`src/rtl/fetch_pkg.sv`:
```
// Shared definitions for the instruction fetch unit: state encoding, PC step and reset PC.
package fetch_pkg;

    typedef logic [1:0] fetch_state_t;

    localparam fetch_state_t FETCH = 2'd0;
    localparam fetch_state_t WAIT  = 2'd1;
    localparam fetch_state_t HOLD  = 2'd2;
    localparam fetch_state_t FAULT = 2'd3;

    localparam logic [31:0] PC_INC           = 32'd4;
    localparam logic [31:0] DEFAULT_RESET_PC = 32'h00000000;

    function automatic logic pc_aligned(input logic [31:0] pc);
        return pc[1:0] == 2'b00;
    endfunction

endpackage

```
`src/rtl/fetch_stats.sv`:
```
// Fetch performance counters: accepted instructions and cycles spent fetching or waiting.
// Only instantiated when FETCH_STATS_EN is defined.
module fetch_stats (
    input  logic        clk,
    input  logic        reset,
    input  logic        fetch_inc,
    input  logic        stall_inc,
    output logic [31:0] fetch_count,
    output logic [31:0] stall_count
);

    logic [31:0] fetch_count_q;
    logic [31:0] stall_count_q;

    always_ff @(posedge clk) begin
        if (!reset) begin
            fetch_count_q <= 32'd0;
            stall_count_q <= 32'd0;
        end else begin
            if (fetch_inc) fetch_count_q <= fetch_count_q + 32'd1;
            if (stall_inc) stall_count_q <= stall_count_q + 32'd1;
        end
    end

    assign fetch_count = fetch_count_q;
    assign stall_count = stall_count_q;

endmodule

```
`src/rtl/fetch_unit.sv`:
```
// Single-outstanding instruction fetch unit with flush redirect and misaligned-PC fault.
// Define FETCH_STATS_EN to add the FetchCount/StallCount performance outputs.
module fetch_unit
    import fetch_pkg::*;
#(
    parameter logic [31:0] RESET_PC = DEFAULT_RESET_PC
) (
    input  logic        CLK,
    input  logic        Reset,
    input  logic [31:0] NextPC,
    input  logic        Flush,
    input  logic [31:0] FlushPC,
    output logic        IMemReq,
    output logic [31:0] IMemAddr,
    input  logic        IMemGnt,
    input  logic        IMemRValid,
    input  logic [31:0] IMemRData,
    output logic        InstValid,
    output logic [31:0] Inst,
    output logic [31:0] InstPC,
    output logic [31:0] PC4,
    input  logic        InstReady,
    output logic        Fault
`ifdef FETCH_STATS_EN
    ,
    output logic [31:0] FetchCount,
    output logic [31:0] StallCount
`endif
);

    fetch_state_t state_q, state_d;
    logic [31:0]  pc_q, pc_d;
    logic [31:0]  inst_q, inst_d;
    logic [31:0]  inst_pc_q, inst_pc_d;
    logic         drop_q, drop_d;

    always_comb begin
        state_d   = state_q;
        pc_d      = pc_q;
        inst_d    = inst_q;
        inst_pc_d = inst_pc_q;
        drop_d    = drop_q;

        // A response that arrives while drop is set belongs to an abandoned request.
        if (IMemRValid && drop_q) drop_d = 1'b0;

        unique case (state_q)
            FETCH: begin
                if (Flush) begin
                    pc_d    = FlushPC;
                    state_d = pc_aligned(FlushPC) ? FETCH : FAULT;
                end else if (IMemReq && IMemGnt) begin
                    state_d = WAIT;
                end
            end
            WAIT: begin
                if (Flush) begin
                    pc_d    = FlushPC;
                    state_d = pc_aligned(FlushPC) ? FETCH : FAULT;
                    if (!IMemRValid) drop_d = 1'b1;
                end else if (IMemRValid && !drop_q) begin
                    inst_d    = IMemRData;
                    inst_pc_d = pc_q;
                    state_d   = HOLD;
                end
            end
            HOLD: begin
                if (Flush) begin
                    pc_d    = FlushPC;
                    state_d = pc_aligned(FlushPC) ? FETCH : FAULT;
                end else if (InstReady) begin
                    pc_d    = NextPC;
                    state_d = pc_aligned(NextPC) ? FETCH : FAULT;
                end
            end
            FAULT: begin
                if (Flush && pc_aligned(FlushPC)) begin
                    pc_d    = FlushPC;
                    state_d = FETCH;
                end
            end
            default: state_d = FETCH;
        endcase
    end

    always_ff @(posedge CLK) begin
        if (!Reset) begin
            state_q   <= FETCH;
            pc_q      <= RESET_PC;
            inst_q    <= 32'd0;
            inst_pc_q <= 32'd0;
            // Keep discarding a response still in flight from before (or during) reset.
            drop_q    <= ((state_q == WAIT) || drop_q) && !IMemRValid;
        end else begin
            state_q   <= state_d;
            pc_q      <= pc_d;
            inst_q    <= inst_d;
            inst_pc_q <= inst_pc_d;
            drop_q    <= drop_d;
        end
    end

    // Hold off a new request until any stale response has drained.
    assign IMemReq   = Reset && (state_q == FETCH) && !drop_q;
    assign IMemAddr  = pc_q;
    assign InstValid = (state_q == HOLD);
    assign Inst      = inst_q;
    assign InstPC    = inst_pc_q;
    assign PC4       = inst_pc_q + PC_INC;
    assign Fault     = (state_q == FAULT);

`ifdef FETCH_STATS_EN
    logic fetch_inc;
    logic stall_inc;

    // A flush in the handshake cycle wins, so that instruction is not counted.
    assign fetch_inc = InstValid && InstReady && !Flush;
    assign stall_inc = (state_q == FETCH) || (state_q == WAIT);

    fetch_stats u_fetch_stats (
        .clk         (CLK),
        .reset       (Reset),
        .fetch_inc   (fetch_inc),
        .stall_inc   (stall_inc),
        .fetch_count (FetchCount),
        .stall_count (StallCount)
    );
`endif

endmodule

```
`config.mk`:
```
export PLATFORM = ihp-sg13g2
export DESIGN_NAME = fetch_unit
export DESIGN_NICKNAME = d
export VERILOG_FILES = /design/src/rtl/fetch_pkg.sv /design/src/rtl/fetch_stats.sv /design/src/rtl/fetch_unit.sv
export SDC_FILE = /design/constraint.sdc
export NUM_CORES = 1
export LEC_CHECK = 0
export CAP_MARGIN = 25
export CELL_PAD_IN_SITES_DETAIL_PLACEMENT = 0
export CELL_PAD_IN_SITES_GLOBAL_PLACEMENT = 1
export CORE_UTILIZATION = 50
export CTS_CLUSTER_SIZE = 5
export DETAILED_ROUTE_END_ITERATION = 12
export DONT_BUFFER_PORTS = 1
export GPL_TIMING_DRIVEN = 0
export MAX_ROUTING_LAYER = Metal4
export PLACE_DENSITY = 0.88
export SYNTH_ARGS = -nofsm -noshare
export SYNTH_HDL_FRONTEND = slang
export SYNTH_HIERARCHICAL = 1
export SYNTH_SLANG_ARGS = --single-unit
```
`constraint.sdc`:
```
create_clock -name CLK -period 2.7 [get_ports CLK]
set_input_delay 0.405 -clock CLK [delete_from_list [all_inputs] [get_ports CLK]]
set_output_delay 0.405 -clock CLK [all_outputs]
set_load 0.1 [all_outputs]
```
# Word-level counts from Yosys, hierarchy flattened
# Index checks and enable logic that the tools add are counted.
[word_totals] ff_bits=99
[classes] add_sub_neg=1 n_eq_ne=8 muxes=20 bitwise=1 reduce_logical=17
[op_table] cell="32-bit 2-to-1 mux" n=4
[op_table] cell="32-bit case mux with 3 select lines" n=1
[op_table] cell="32-bit by 3-bit adder with 32-bit output, second input constant" n=1
[op_table] cell="2-bit 2-to-1 mux" n=9
[op_table] cell="2-bit case mux with 4 select lines" n=1
[op_table] cell="1-bit logical AND" n=7
[op_table] cell="2-bit logical NOT" n=3
[op_table] cell="3-bit != test, second input constant" n=2
[op_table] cell="3-bit AND reduction" n=2
[op_table] cell="1-bit 2-to-1 mux" n=5
[op_table] cell="2-bit == test, second input constant" n=2
[op_table] cell="2-bit by 1-bit != test with 1-bit output, second input constant" n=2
[op_table] cell="4-bit AND reduction" n=1
[op_table] cell="3-bit by 2-bit != test with 1-bit output, second input constant" n=1
[op_table] cell="2-bit by 1-bit == test with 1-bit output, second input constant" n=1
[op_table] cell="1-bit logical NOT" n=2
[op_table] cell="2-bit OR reduction" n=1
[op_table] cell="1-bit logical OR" n=1
[op_table] cell="1-bit inverter" n=1

# Logic depth before layout (Yosys ltp)
# Gate-level depths: netlist (run 1).
[depth] word_depth=7 mapped_depth=7 mapped_depth_nobuf=4

# Worst setup path after synthesis (run 1)
# OpenSTA, ideal clock, no wires.
[synth_timing] kind="flip-flop to output port" startpoint="reg inst_pc_q[2] (netlist: InstPC[2])" endpoint="out PC4[30]" arrival_ns=2.062 t_required_ns=2.295 slack_ns=0.233 path_stages_with_launch=8 path_buffers=3 path_cell_list="dfrbpq_1 > buf_8 > nand4_1 > buf_4 > nor4_2 > buf_8 > nand3_1 > xnor2_1"
[synth_via] elab_chain_len=1
[synth_lines] item="from (decl)" line="fetch_unit.sv:34" rtl="logic [31:0] inst_pc_q, inst_pc_d;"
[synth_lines] item="from (signal assigned)" line="fetch_unit.sv:98" rtl="inst_pc_q <= inst_pc_d;"
[synth_lines] item="32-bit by 3-bit adder with 32-bit output" line="fetch_unit.sv:109" rtl="assign PC4 = inst_pc_q + PC_INC;"
[synth_lines] item="to (decl)" line="fetch_unit.sv:21" rtl="output logic [31:0] PC4,"
# No other way between the ends.

# Worst setup path after layout (run 1)
[layout_timing] startpoint="reg inst_pc_q[2] (netlist: InstPC[2])" endpoint="out PC4[31]"
# Same word-level chain as after synthesis.

==> summary by stage, run 1 <==
Outcome
The run finished, with violations left. The final reports fail on fanout limit.

Timing
The highest clock rate is about 380 MHz. The number of max-fanout violations in the final report is 1. The final period utilization is 0.986. The total setup violations reported at the end of the flow is 0.

The final-report max-slew violation count is 0. The final critical delay including setup and external delays is around 2700 ps. The clock skew after layout is 5.42 ps. Setup repair after global routing could not meet its margin everywhere. The headroom to the max-slew limit is 0.609. The count of final hold-check violations came to 0. The actual slew at the worst max-slew pin is 980 ps.

Worst setup path
The reg-to-reg startpoint is state_q[0]. For flop-to-flop paths, the worst setup slack is ~1100 ps. Of all nets on the critical path, the largest fanout is 5. The worst setup path is launched from a flop. STA classifies the critical path endpoint as a primary output. Walking the worst path, the cells encountered are buf_8 -> nand4_1 -> buf_4 -> nor4_2 -> buf_8 -> nand4_1 -> xnor2_1. The slowest cell on the critical path is xnor2_1. The depth of the worst register-to-register path is 8. The endpoint of the lowest-slack register-to-register path is IMemAddr[7]. On the worst path, the slowest cell contributes a delay of 800 ps. Data on the critical path is required at its endpoint by about 2300 ps.

The worst path buffer plus inverter count is 3. In this design, the largest share of critical-path delay is due to XOR/XNOR gates. The worst endpoint data arrival time is approximately 2300 ps.

The setup path with the least slack is of type reg -> out.

Global route
The first-pass GRT wire length is around 38000 microns. The total routing usage reported by global routing is 0.154. The total overflow left after global routing is 0. Entering global routing, the biggest net connects 17 pins.

The via count of the first global-routing pass is 4994. The number of antenna violations at the first check in global routing is 0.

Synth
The share of the Yosys chip area taken by registers is 0.483. Counting distinct cell types in the post-synthesis netlist gives 30. Summing every instance area after synthesis gives 10000 sq um. The count of warnings emitted by yosys is 3. The average size of a mapped cell is about 16 sq um. In the synthesized netlist, the number of instances is approximately 630. After synthesis the netlist holds a flip-flop and latch count of about 100.

Finish
0 antenna diodes ended up in the layout. Counting the fill cells in the layout gives 1070. The area growth from synthesis to layout is 21.2%. The end-of-flow core utilization is 0.616. The library cell used most frequently in the layout, excluding fill and tap cells, is buf_1.

In the layout the commonest cells are buf_1, a21oi_1, tiehi. The fraction of final layout cells with drive strength greater than 1 is 0.0753. The final-stage net count is between 900 and 1000. The final standard cell count with taps included and fillers excluded is 823.

Detailed routing
The routed length per placed instance is approximately 32 microns. The via count normalized by instance count is between 6 and 7. The first detailed-routing pass took 5 iterations. The number of design-rule violations left by the first detailed-router iteration is 296. After detailed routing, the total wire length is 26200 microns. Summing over every cut layer, the via total after detailed routing is around 4900.

The number of remaining DRC errors is 0. The residual antenna-violating net count after detailed routing is 0.

Pwr
The static leakage is around 530 nW. The worst-case IR drop observed on VDD is around 4.7 mV. The cell area power density is roughly 350 nW/um^2.

Hold path
The class of the worst hold path is in -> reg. Along the worst hold path, the cell count comes to 1. The path with the worst hold slack has its endpoint at drop_q.

The start point of the worst min-delay path is IMemRValid.

Floorplanning
The area of the core is between 15000 and 20000 sq um. During I/O placement, the number of pins put on the boundary was approximately 230. Measured along the x axis, the die boundary spans approximately 180 microns.

Measured along the y axis, the die boundary spans around 180 microns. The initial core utilization is 0.508. Tap insertion was completed with 0 tapcells. The floorplan has 37 rows. The total die area is roughly 31000 sq um.

Clocking
The clock drives 99 sinks. The TritonCTS clock tree is done. The count of hold buffers inserted by post-cts repair is 0. Clock-pin slew was measured on the worst setup and hold paths at around 30 ps.

Counting the buffers created by CTS gives 17. The maximum buffer depth of the clock tree is 2. The later pin in the worst-skew pair is clocked with a latency of 290 ps.

The H-tree was split into 4 levels. The root buffer cell chosen for the clock tree is buf_8.

Job
Max-cap violations in this run came to 0.

Placement
The count of buffers added on input and output ports is 0. The post-placement cell count is between 700 and 800. The total half-perimeter wirelength after legalization and detailed placement is 21700 microns.

The final RePlAce weighted congestion is 0.723.
-- registers in the layout, indices dropped and copies added (netlist names) --
signal and flops:
drop_q 1, InstPC 32, IMemAddr 32, Inst 32, state_q 2
-- metrics by stage --
stage,setup slack [ps],power [W],TNS (ps),hold slack [ps],area [sq um]
global route,-57.8,0.00436,-131,140,12200
floorplan,233,0.00275,0,285,10700
detailed placement,-270,0.00289,-1950,313,11100
global placement,-158,0.00284,-254,303,10700
CTS,4.20,0.00425,0,140,12100
finish,37.0,0.00423,0,159,12200
-- power breakdown --
part	switching (W)	internal [W]
Sequential	0.000348	0.00211
Combinational	0.000278	0.000147
Clock	0.000452	0.000901
Total	0.00108	0.00315
-- routing by layer --
| metal | wire [microns] | GRT usage | vias to the layer above |
|---|---|---|---|
| Metal4 | 761 | 0.00189 | 0 |
| Metal1 | - | - | 2519 |
| Metal5 | 0 | - | - |
| Metal2 | 14500 | 0.294 | 2318 |
| Metal3 | 10900 | 0.163 | 112 |
-- logic make-up (layout without fill, tap and decap cells) --
group / count (synthesis) / in the layout / share of synthesized area
other: 1 / 99 / 0.000723
xor gates and xnor gates: 29 / 29 / 0.0420
DFF: 99 / 99 / 0.483
buffers and inverters: 101 / 195 / 0.0712
and+or+nand+nor: 260 / 260 / 0.249
AOI/OAI and AO/OA: 113 / 113 / 0.103
muxes: 28 / 28 / 0.0508
-- synth_stat cells --
cell        n  area share
nor3_2      1      0.0016
nor4_1     34       0.037
nor2b_1     3      0.0027
mux2_2      1      0.0020
nand3_1    13       0.012
nand2b_1   38       0.034
mux2_1     27       0.049
and2_1     30       0.027
a21o_1      1      0.0013
xnor2_1    23       0.033
a22oi_1     1      0.0011
and4_1      1      0.0014
and3_1     35       0.044
nor4_2      1      0.0022
buf_8       2      0.0047
o21ai_1     6      0.0054
xor2_1      6      0.0087
tiehi       1     0.00072
nand3b_1    2      0.0025
dfrbpq_1   99        0.48
inv_1      39       0.021
buf_1      55       0.040
buf_2       3      0.0027
nor3_1     33       0.030
nand2_1    49       0.035
a221oi_1    1      0.0014
nand4_1    11       0.012
buf_4       2      0.0029
a21oi_1   104       0.094
nor2_1      9      0.0065
-- worst max-delay path by stage --
stage                          from  slack (ps)  cells past startpoint       to
final                     InstPC[2]          40                      7  PC4[31]
after global routing      InstPC[2]         -60                      7  PC4[31]
after global placement    InstPC[2]        -160                      6  PC4[31]
after floorplan           InstPC[2]         230                      7  PC4[30]
after CTS                 InstPC[2]           4                      9  PC4[30]
after detailed placement  InstPC[2]        -270                      8  PC4[30]
-- what timing repair did --
item / in CTS / in global routing
pin swaps: 4 / 8
resized for setup: 28 / 8
setup buffers: 5 / 7
endpoints found under the setup margin: 20 / 13
-- final cells by class --
cell class,count,area [sq um],area share
Sequential cell,99,4900,0.403
Multi-Input combinational cell,430,4480,0.369
Clock buffer,17,749,0.0616
Tie cell,99,719,0.0591
Buffer,62,521,0.0428
Timing Repair Buffer,64,506,0.0416
Inverter,39,212,0.0175
Clock inverter,13,70.8,0.00582
(Power assumes the default switching activity.)
==> run 2, diff against run 1 <==
==> constraint.sdc (replaced) <==
create_clock -name CLK -period 3.18 [get_ports CLK]
set_input_delay 0.477 -clock CLK [delete_from_list [all_inputs] [get_ports CLK]]
set_output_delay 0.477 -clock CLK [all_outputs]
set_load 0.1 [all_outputs]
==> run 2 against run 1 <==
The run still ends with fanout limit unresolved. Total power decreased by 15%. Count of clock-buffer cells in the layout is the same. Register-to-register slack improved by 490 ps. Sequential share of layout area up 0.22 points. Cell count down 1.1%. Hold slack better by 71 ps. Critical path depth up 2. Design area down 1.4%. Worst setup slack improved by 100 ps. Routed wire length shrank 0.88%. Global-route usage fell by 0.088 points. Non-clock buffer count fell by 9.
==> summary by stage, run 2 (synthesis gave the netlist of run 1 again) <==
Hold path
The class of the worst hold path is in -> reg. The startpoint identified for the worst hold timing path is IMemRValid.

Worst setup path
In this run the worst setup path begins at InstPC[2]. The worst register-to-register path begins at state_q[0]. The startpoint type of the worst setup path is a flop. The endpoint of the lowest-slack register-to-register path is IMemAddr[7].

STA classifies the critical path endpoint as a primary output. Among cell families on the critical path, the largest total delay comes from XOR/XNOR gates. The maximum fanout along the worst path is 8. The depth of the worst register-to-register path is 8. The worst endpoint data arrival time is around 2600 ps.

The kind of critical path is reg -> out. On the critical path, the stage with the largest delay is an instance of xnor2_1. In this run the number of cells on the critical path is 9. The data required time at the worst endpoint is approximately 2700 ps.

The most critical setup path has its endpoint at PC4[30]. The setup slack of the most critical reg-to-reg path is ~1600 ps. The cell with the most instances on the worst path is buf_8. The worst path buffer plus inverter count is 5. The largest stage delay on the critical path is roughly 700 ps. The critical path goes through buf_8 -> nand4_1 -> buf_4 -> nor4_2 -> buf_8 -> buf_8 -> buf_1 -> nand3_1 -> xnor2_1.

Pwr
Across the VDD grid, the largest voltage drop is between 3 and 4 mV. After layout, the design draws a total of 0.00359 W. The cell area power density is between 200 and 300 nW/um^2.

The static leakage is around 540 nW.

Timing
Derived from the worst setup path, the maximum achievable clock frequency is 329 MHz. The headroom to the max-slew limit is 0.245. The clock skew after layout is slightly below 6 ps. The final period utilization is 0.956. Setup repair after global routing left no endpoint under its margin. For the pin with the worst max-slew slack, the measured transition is 1890 ps. Setup violations remaining at the end of the flow were counted as 0. The final-report max-slew violation count was 0. The number of max-fanout violations in the final report is 1. After layout, the minimum clock period comes to 3040 ps. The count of final hold-check violations is 0.

Setup total negative slack on the finished layout was measured at 0 ps.

Finish
The finished layout holds slightly above 800 standard cells, fillers aside. The leading cell type in the layout, fill and taps excluded is buf_1. The number of fillers in the final layout is roughly 1100. The final-stage net count is 905. In the layout the commonest cells are buf_1, a21oi_1, tiehi. The post-route standard cell area excluding fillers is around 12000 sq um. The multi-input combinational cells in the finished layout cover a total of 4460 sq um. The count of antenna diodes in the layout is 0.

The fraction of final layout cells with drive strength greater than 1 is 0.0381. The end-of-flow core utilization is 0.607. In the final layout, flip-flops and latches occupy 4860 sq um. From synthesis to final layout, the design area changed by 19.5%.

Floorplanning
The number of I/O pins is roughly 230. The area of the core is approximately 20000 sq um. The floorplan step set the die width to ~180 microns. From bottom edge to top edge, the die measures 177 microns. The initial core utilization is 0.508. After floorplanning, the core was divided into 37 placement rows. The well-tap cell count is 0. The die covers 31200 sq um.

Clocking
Counting every sink on the clock net gives between 90 and 100. The TritonCTS clock tree is done. The clock reaches the later pin of the worst-skew pair after 300 ps.

Counting along the longest clock path gives a buffer depth of 2. Clock-pin slew was measured on the worst setup and hold paths at 30 ps. In this run the number of H-tree levels came out at 4. The library cell used as clock root buffer is buf_8. The number of hold buffers added after CTS was 0. The clock buffer count from CTS is 17.

Detailed routing
The number of design-rule violations left by the first detailed-router iteration is 260. For this block, the via count after detailed routing is 4918. The total routed wire length on the Metal2 layer is 14300 microns. The detailed-route wire length is 25900 microns.

The length of the first detailed-routing pass in iterations is 4. Detailed routing placed a total of between 10000 and 15000 microns of wire on Metal3. The total Metal4 wirelength after detailed routing is around 720 microns. The residual antenna-violating net count after detailed routing is 0. Dividing the detail-routed via count by the number of cells gives 6.04. The routed length per placed instance is 31.8 microns.

The number of remaining DRC errors is 0.

Placement
The final RePlAce weighted congestion is between 0.7 and 0.8. During placement, the flow inserted port buffers numbering 0. Once placement finished, the instance area stood at approximately 11000 sq um. The wire-length estimate of the detail-placed layout is around 22000 microns. The post-placement cell count is between 700 and 800.

Job
The tool flagged a number of max-cap violations equal to 0.

Global route
The first-pass GRT wire length is 38000 microns. In the global route stage, overall resource usage came out at 0.153. The number of antenna violations at the first check in global routing is 0. The total overflow left after global routing is 0. Entering global routing, the biggest net connects 17 pins. The via count of the first global-routing pass is 4987.

Outcome
The checks that failed: fanout limit. The flow ran to the end, but the final reports show violations.
==> run 2: cell types whose count changed in the layout (fill, tap and decap cells not counted) <==
cell	change
dfrbpq_1	+24
nor4_1	+2
buf_2	-2
buf_1	-4
nor4_2	-2
dfrbpq_2	-24
buf_8	-2
buf_4	-1
==> run 2: cell type report <==
type | instances | share of cell area
timing repair buffer | 55 | 0.0347
buffer | 62 | 0.0419
inverter | 39 | 0.0177
tie | 99 | 0.0599
clock buffer | 17 | 0.0625
sequential | 99 | 0.405
clock inverter | 13 | 0.00590
multi-input combinational | 430 | 0.372
==> run 2: what timing repair did <==
action | in CTS | in global routing
endpoints found under the setup margin | 9 | 1
setup buffers | 3 | 0
gates resized for setup | 0 | 3
endpoints found under the hold margin | 0 | 0
pin swaps | 2 | 1
==> run 2: worst min-delay path by stage <==
stage	end	slack [ps]	cells after the start
4_1_cts	drop_q	210	1
3_5_place_dp	drop_q	310	2
5_1_grt	drop_q	210	1
2_1_floorplan	drop_q	280	2
6_report	drop_q	230	1
3_3_place_gp	drop_q	300	2
==> run 2: stage by stage <==
step                setup slack [ps]  hold WS, ps
finish                           140          230
global route                    2.00          212
CTS                             99.2          212
detailed placement               138          313
global placement                 250          303
floorplan                        641          285
==> run 2: per-layer routing <==
layer / global-route usage / vias up / share of wire
Metal1: - / 2505 / -
Metal5: - / - / 0
Metal3: 0.163 / 103 / 0.42
Metal2: 0.291 / 2310 / 0.55
Metal4: 0.00189 / 0 / 0.028
==> run 2: report_power, final <==
part	switching, W	internal, W
sequential	0.000294	0.00179
combinational	0.000236	0.000124
clock	0.000384	0.000765
==> run 3, diff against run 2 <==
--- a/config.mk
+++ b/config.mk
@@ -14,7 +14,7 @@
 export DONT_BUFFER_PORTS = 1
 export GPL_TIMING_DRIVEN = 0
 export MAX_ROUTING_LAYER = Metal4
-export PLACE_DENSITY = 0.88
+export PLACE_DENSITY = 0.83
 export SYNTH_ARGS = -nofsm -noshare
 export SYNTH_HDL_FRONTEND = slang
 export SYNTH_HIERARCHICAL = 1
==> run 3 against run 2 <==
Non-clock buffer count unchanged. The flow still finishes with violations (fanout limit). Clock skew increased by 10 ps. Sequential power about the same. Largest power group unchanged. Total power increased by 0.18%. Sequential share of layout area about the same. Combinational power about the same. Routed wire length increased by 0.88%. Via count decreased by 1.8%. First-iteration DRC count increased by 17%. Register-to-register slack got worse by 90 ps. Hold slack improved by 7.9 ps.
==> summary by stage, run 3 (synthesis gave the netlist of run 1 again) <==
Worst setup path
The kind of critical path is reg -> out. For this design, the slowest cell found on the critical path is xnor2_1. The worst register-to-register path has a setup slack of approximately 1500 ps.

Of all nets on the critical path, the largest fanout is 8. The cell family contributing the most delay on the critical path is XOR/XNOR gates. The worst setup path is launched from a flop.

The largest stage delay on the critical path is about 710 ps. The critical path goes through buf_8 -> nand4_1 -> buf_4 -> nor4_2 -> buf_8 -> buf_8 -> buf_1 -> nand3_1 -> xnor2_1. STA classifies the critical path endpoint as a primary output. The first element of the critical path is InstPC[2].

The cell with the most instances on the worst path is buf_8. At the worst endpoint, the arrival time is ~2600 ps. The worst register-to-register path begins at state_q[0].

Together, buffers and inverters on the worst path number 5. The data required time at the worst endpoint is 2700 ps.

Floorplanning
The die is around 180 microns wide. The floorplan step set the die height to 177 microns. The total die area is around 31000 sq um.

Across the placement rows, the number of tap cells is 0. In this run the count of I/O pins placed on the die edge is around 230. The area of the core is just under 20000 sq um.

Row generation in the floorplan step produced 37 rows. The initial core utilization is 0.508.

Finish
The leading cell type in the layout, fill and taps excluded is buf_1. With fillers left out, the area of the finished cells amounts to 12000 sq um. The final-stage net count is around 900. Compared with the post-synthesis result, the final layout area differs by 19.4%.

The library cells used most frequently in the layout, excluding fill and tap cells, are buf_1, a21oi_1, dfrbpq_1, tiehi, inv_1. The number of fillers in the final layout is roughly 1100. Of the cells placed in the final design, the portion with a size suffix greater than 1 is 0.0344. The count of antenna diodes in the layout is 0.

Clocking
The later pin in the worst-skew pair is clocked with a latency of about 300 ps. The TritonCTS clock tree is done. The clock buffer count from CTS is 17. The maximum buffer depth of the clock tree is 2. The H-tree was split into 4 levels.

The number of sinks handled by clock tree synthesis is 99. The cell sitting at the root of the clock tree is a buf_8. The count of hold buffers inserted by post-cts repair is 0.

The clock-pin slew on the worst setup and hold paths is ~30 ps.

Global route
The via count of the first global-routing pass is 5056. In the global route stage, overall resource usage came out at 0.156. The Metal2 demand-to-capacity share in global routing is 0.291. The first-pass GRT wire length is 38400 microns. For this run, global-route usage on Metal4 was measured as 0.00523. The leftover overflow at the end of global routing is 0. The pin count of the biggest net entering global routing is 17. The number of antenna violations at the first check in global routing is 0.

In this run the most used layer during global routing was Metal2. The global routing Metal3 resource utilization is 0.168.

Outcome
The final reports fail on fanout limit. The flow ran to the end, but the final reports show violations.

Pwr
Summed over all nets, the switching power comes to 0.000921 W. The clock share of power is 0.322. The switching fraction of total power is 0.256. Summed over all cells, the static leakage comes to 543 nW.

Power spread over the standard cell area amounts to ~300 nW/um^2. The sequential share of power is 0.578. The combinational share of power is 0.100.

The internal power of the cells totals ~0.0027 W. The peak supply drop is 3.90 mV.

Timing
The worst hold margin is ~240 ps. Static timing analysis puts the maximum clock frequency at approximately 330 MHz. Setup repair after global routing left no endpoint under its margin.

The number of max-fanout violations in the final report came to 1. The final critical delay including setup and external delays is about 3000 ps. The actual slew at the worst max-slew pin is approximately 1800 ps.

The final-report max-slew violation count is 0. Setup violations remaining at the end of the flow were counted as 0. The headroom to the max-slew limit is 0.265.

Across the routed clock network, the largest skew measured is ~16 ps. The final period utilization is 0.964. The count of final hold-check violations is 0. The setup TNS is 0 ps.

Hold path
The start point of the worst min-delay path is IMemRValid. The min-delay analysis places its worst path in the category in -> reg.

Detailed routing
The residual antenna-violating net count after detailed routing is 0. The detailed-route wire length is 26100 microns. For this run, design rule violations remaining after detail routing come to 0. In this run, the number of DRC markers left after iteration 0 of detailed routing was around 310. The routed layout has about 4800 vias. In the routed layout, each cell is associated on average with a via count of between 5 and 6. The length of the first detailed-routing pass in iterations is 4. The routed length per placed instance is 32.1 microns.

Placement
The final RePlAce weighted congestion is roughly 0.71. After detailed placement, the total cell area comes to between 10000 and 15000 sq um. After legalization and detailed placement, the total HPWL measured around 22000 microns. The count of buffers added on input and output ports is 0.

Job
The tool flagged a number of max-cap violations equal to 0.
-- run 3: worst register-to-register path: cells and delay by family, from the launching register on --
kind                   cells  stage delay, ps
AND/OR/NAND/NOR            3             320
flip-flops                 1             220
multiplexers               1             210
buffers and inverters      4             810
-- run 3: worst paths after layout --
check,end,depth (start not counted)
setup / recovery,PC4[30],9
hold / removal,drop_q,1
setup reg to reg,InstPC[18],8
hold reg to reg,drop_q,2
-- run 3: routing by layer --
metal,part of all wire,routed length (microns),vias up
Metal1,-,-,2492
Metal2,0.53,13800,2208
Metal3,0.43,11300,130
Metal4,0.041,1080,0
Metal5,0,0,-
-- run 3: final cells by class --
class / instances / area [sq um] / area share
clock buffers: 17 / 749 / 0.0625
multi-input cells: 430 / 4460 / 0.372
clock inverters: 13 / 70.8 / 0.00591
repair buffers: 55 / 415 / 0.0347
plain buffers: 62 / 503 / 0.0420
inverters: 39 / 212 / 0.0177
flip-flops and latches: 99 / 4850 / 0.405
tie cells: 99 / 719 / 0.0600
-- run 3: power groups by stage --
stage | logic (W) | clock network [W] | registers (W)
2_1_floorplan | 0.000263 | 0 | 0.00207
3_3_place_gp | 0.000317 | 0 | 0.00210
3_5_place_dp | 0.000353 | 0 | 0.00210
4_1_cts | 0.000355 | 0.00118 | 0.00208
5_1_grt | 0.000397 | 0.00123 | 0.00209
6_report | 0.000358 | 0.00116 | 0.00208
-- run 3: stage by stage --
stage               instances  total power (W)  worst slack, ps   util
detailed placement        781          0.00245              153  0.564
floorplan                 729          0.00233              641      -
finish                    814          0.00360              115  0.607
global route              814          0.00372            0.340  0.607
global placement          729          0.00241              258  0.544
CTS                       814          0.00362              124  0.607
-- run 3: what timing repair did --
item                                   in CTS  in global routing
endpoints found under the hold margin       0                  0
setup endpoints to repair                   9                  2
pin swaps                                   2                  2
setup buffers                               3                  0
gates resized for setup                     0                  0
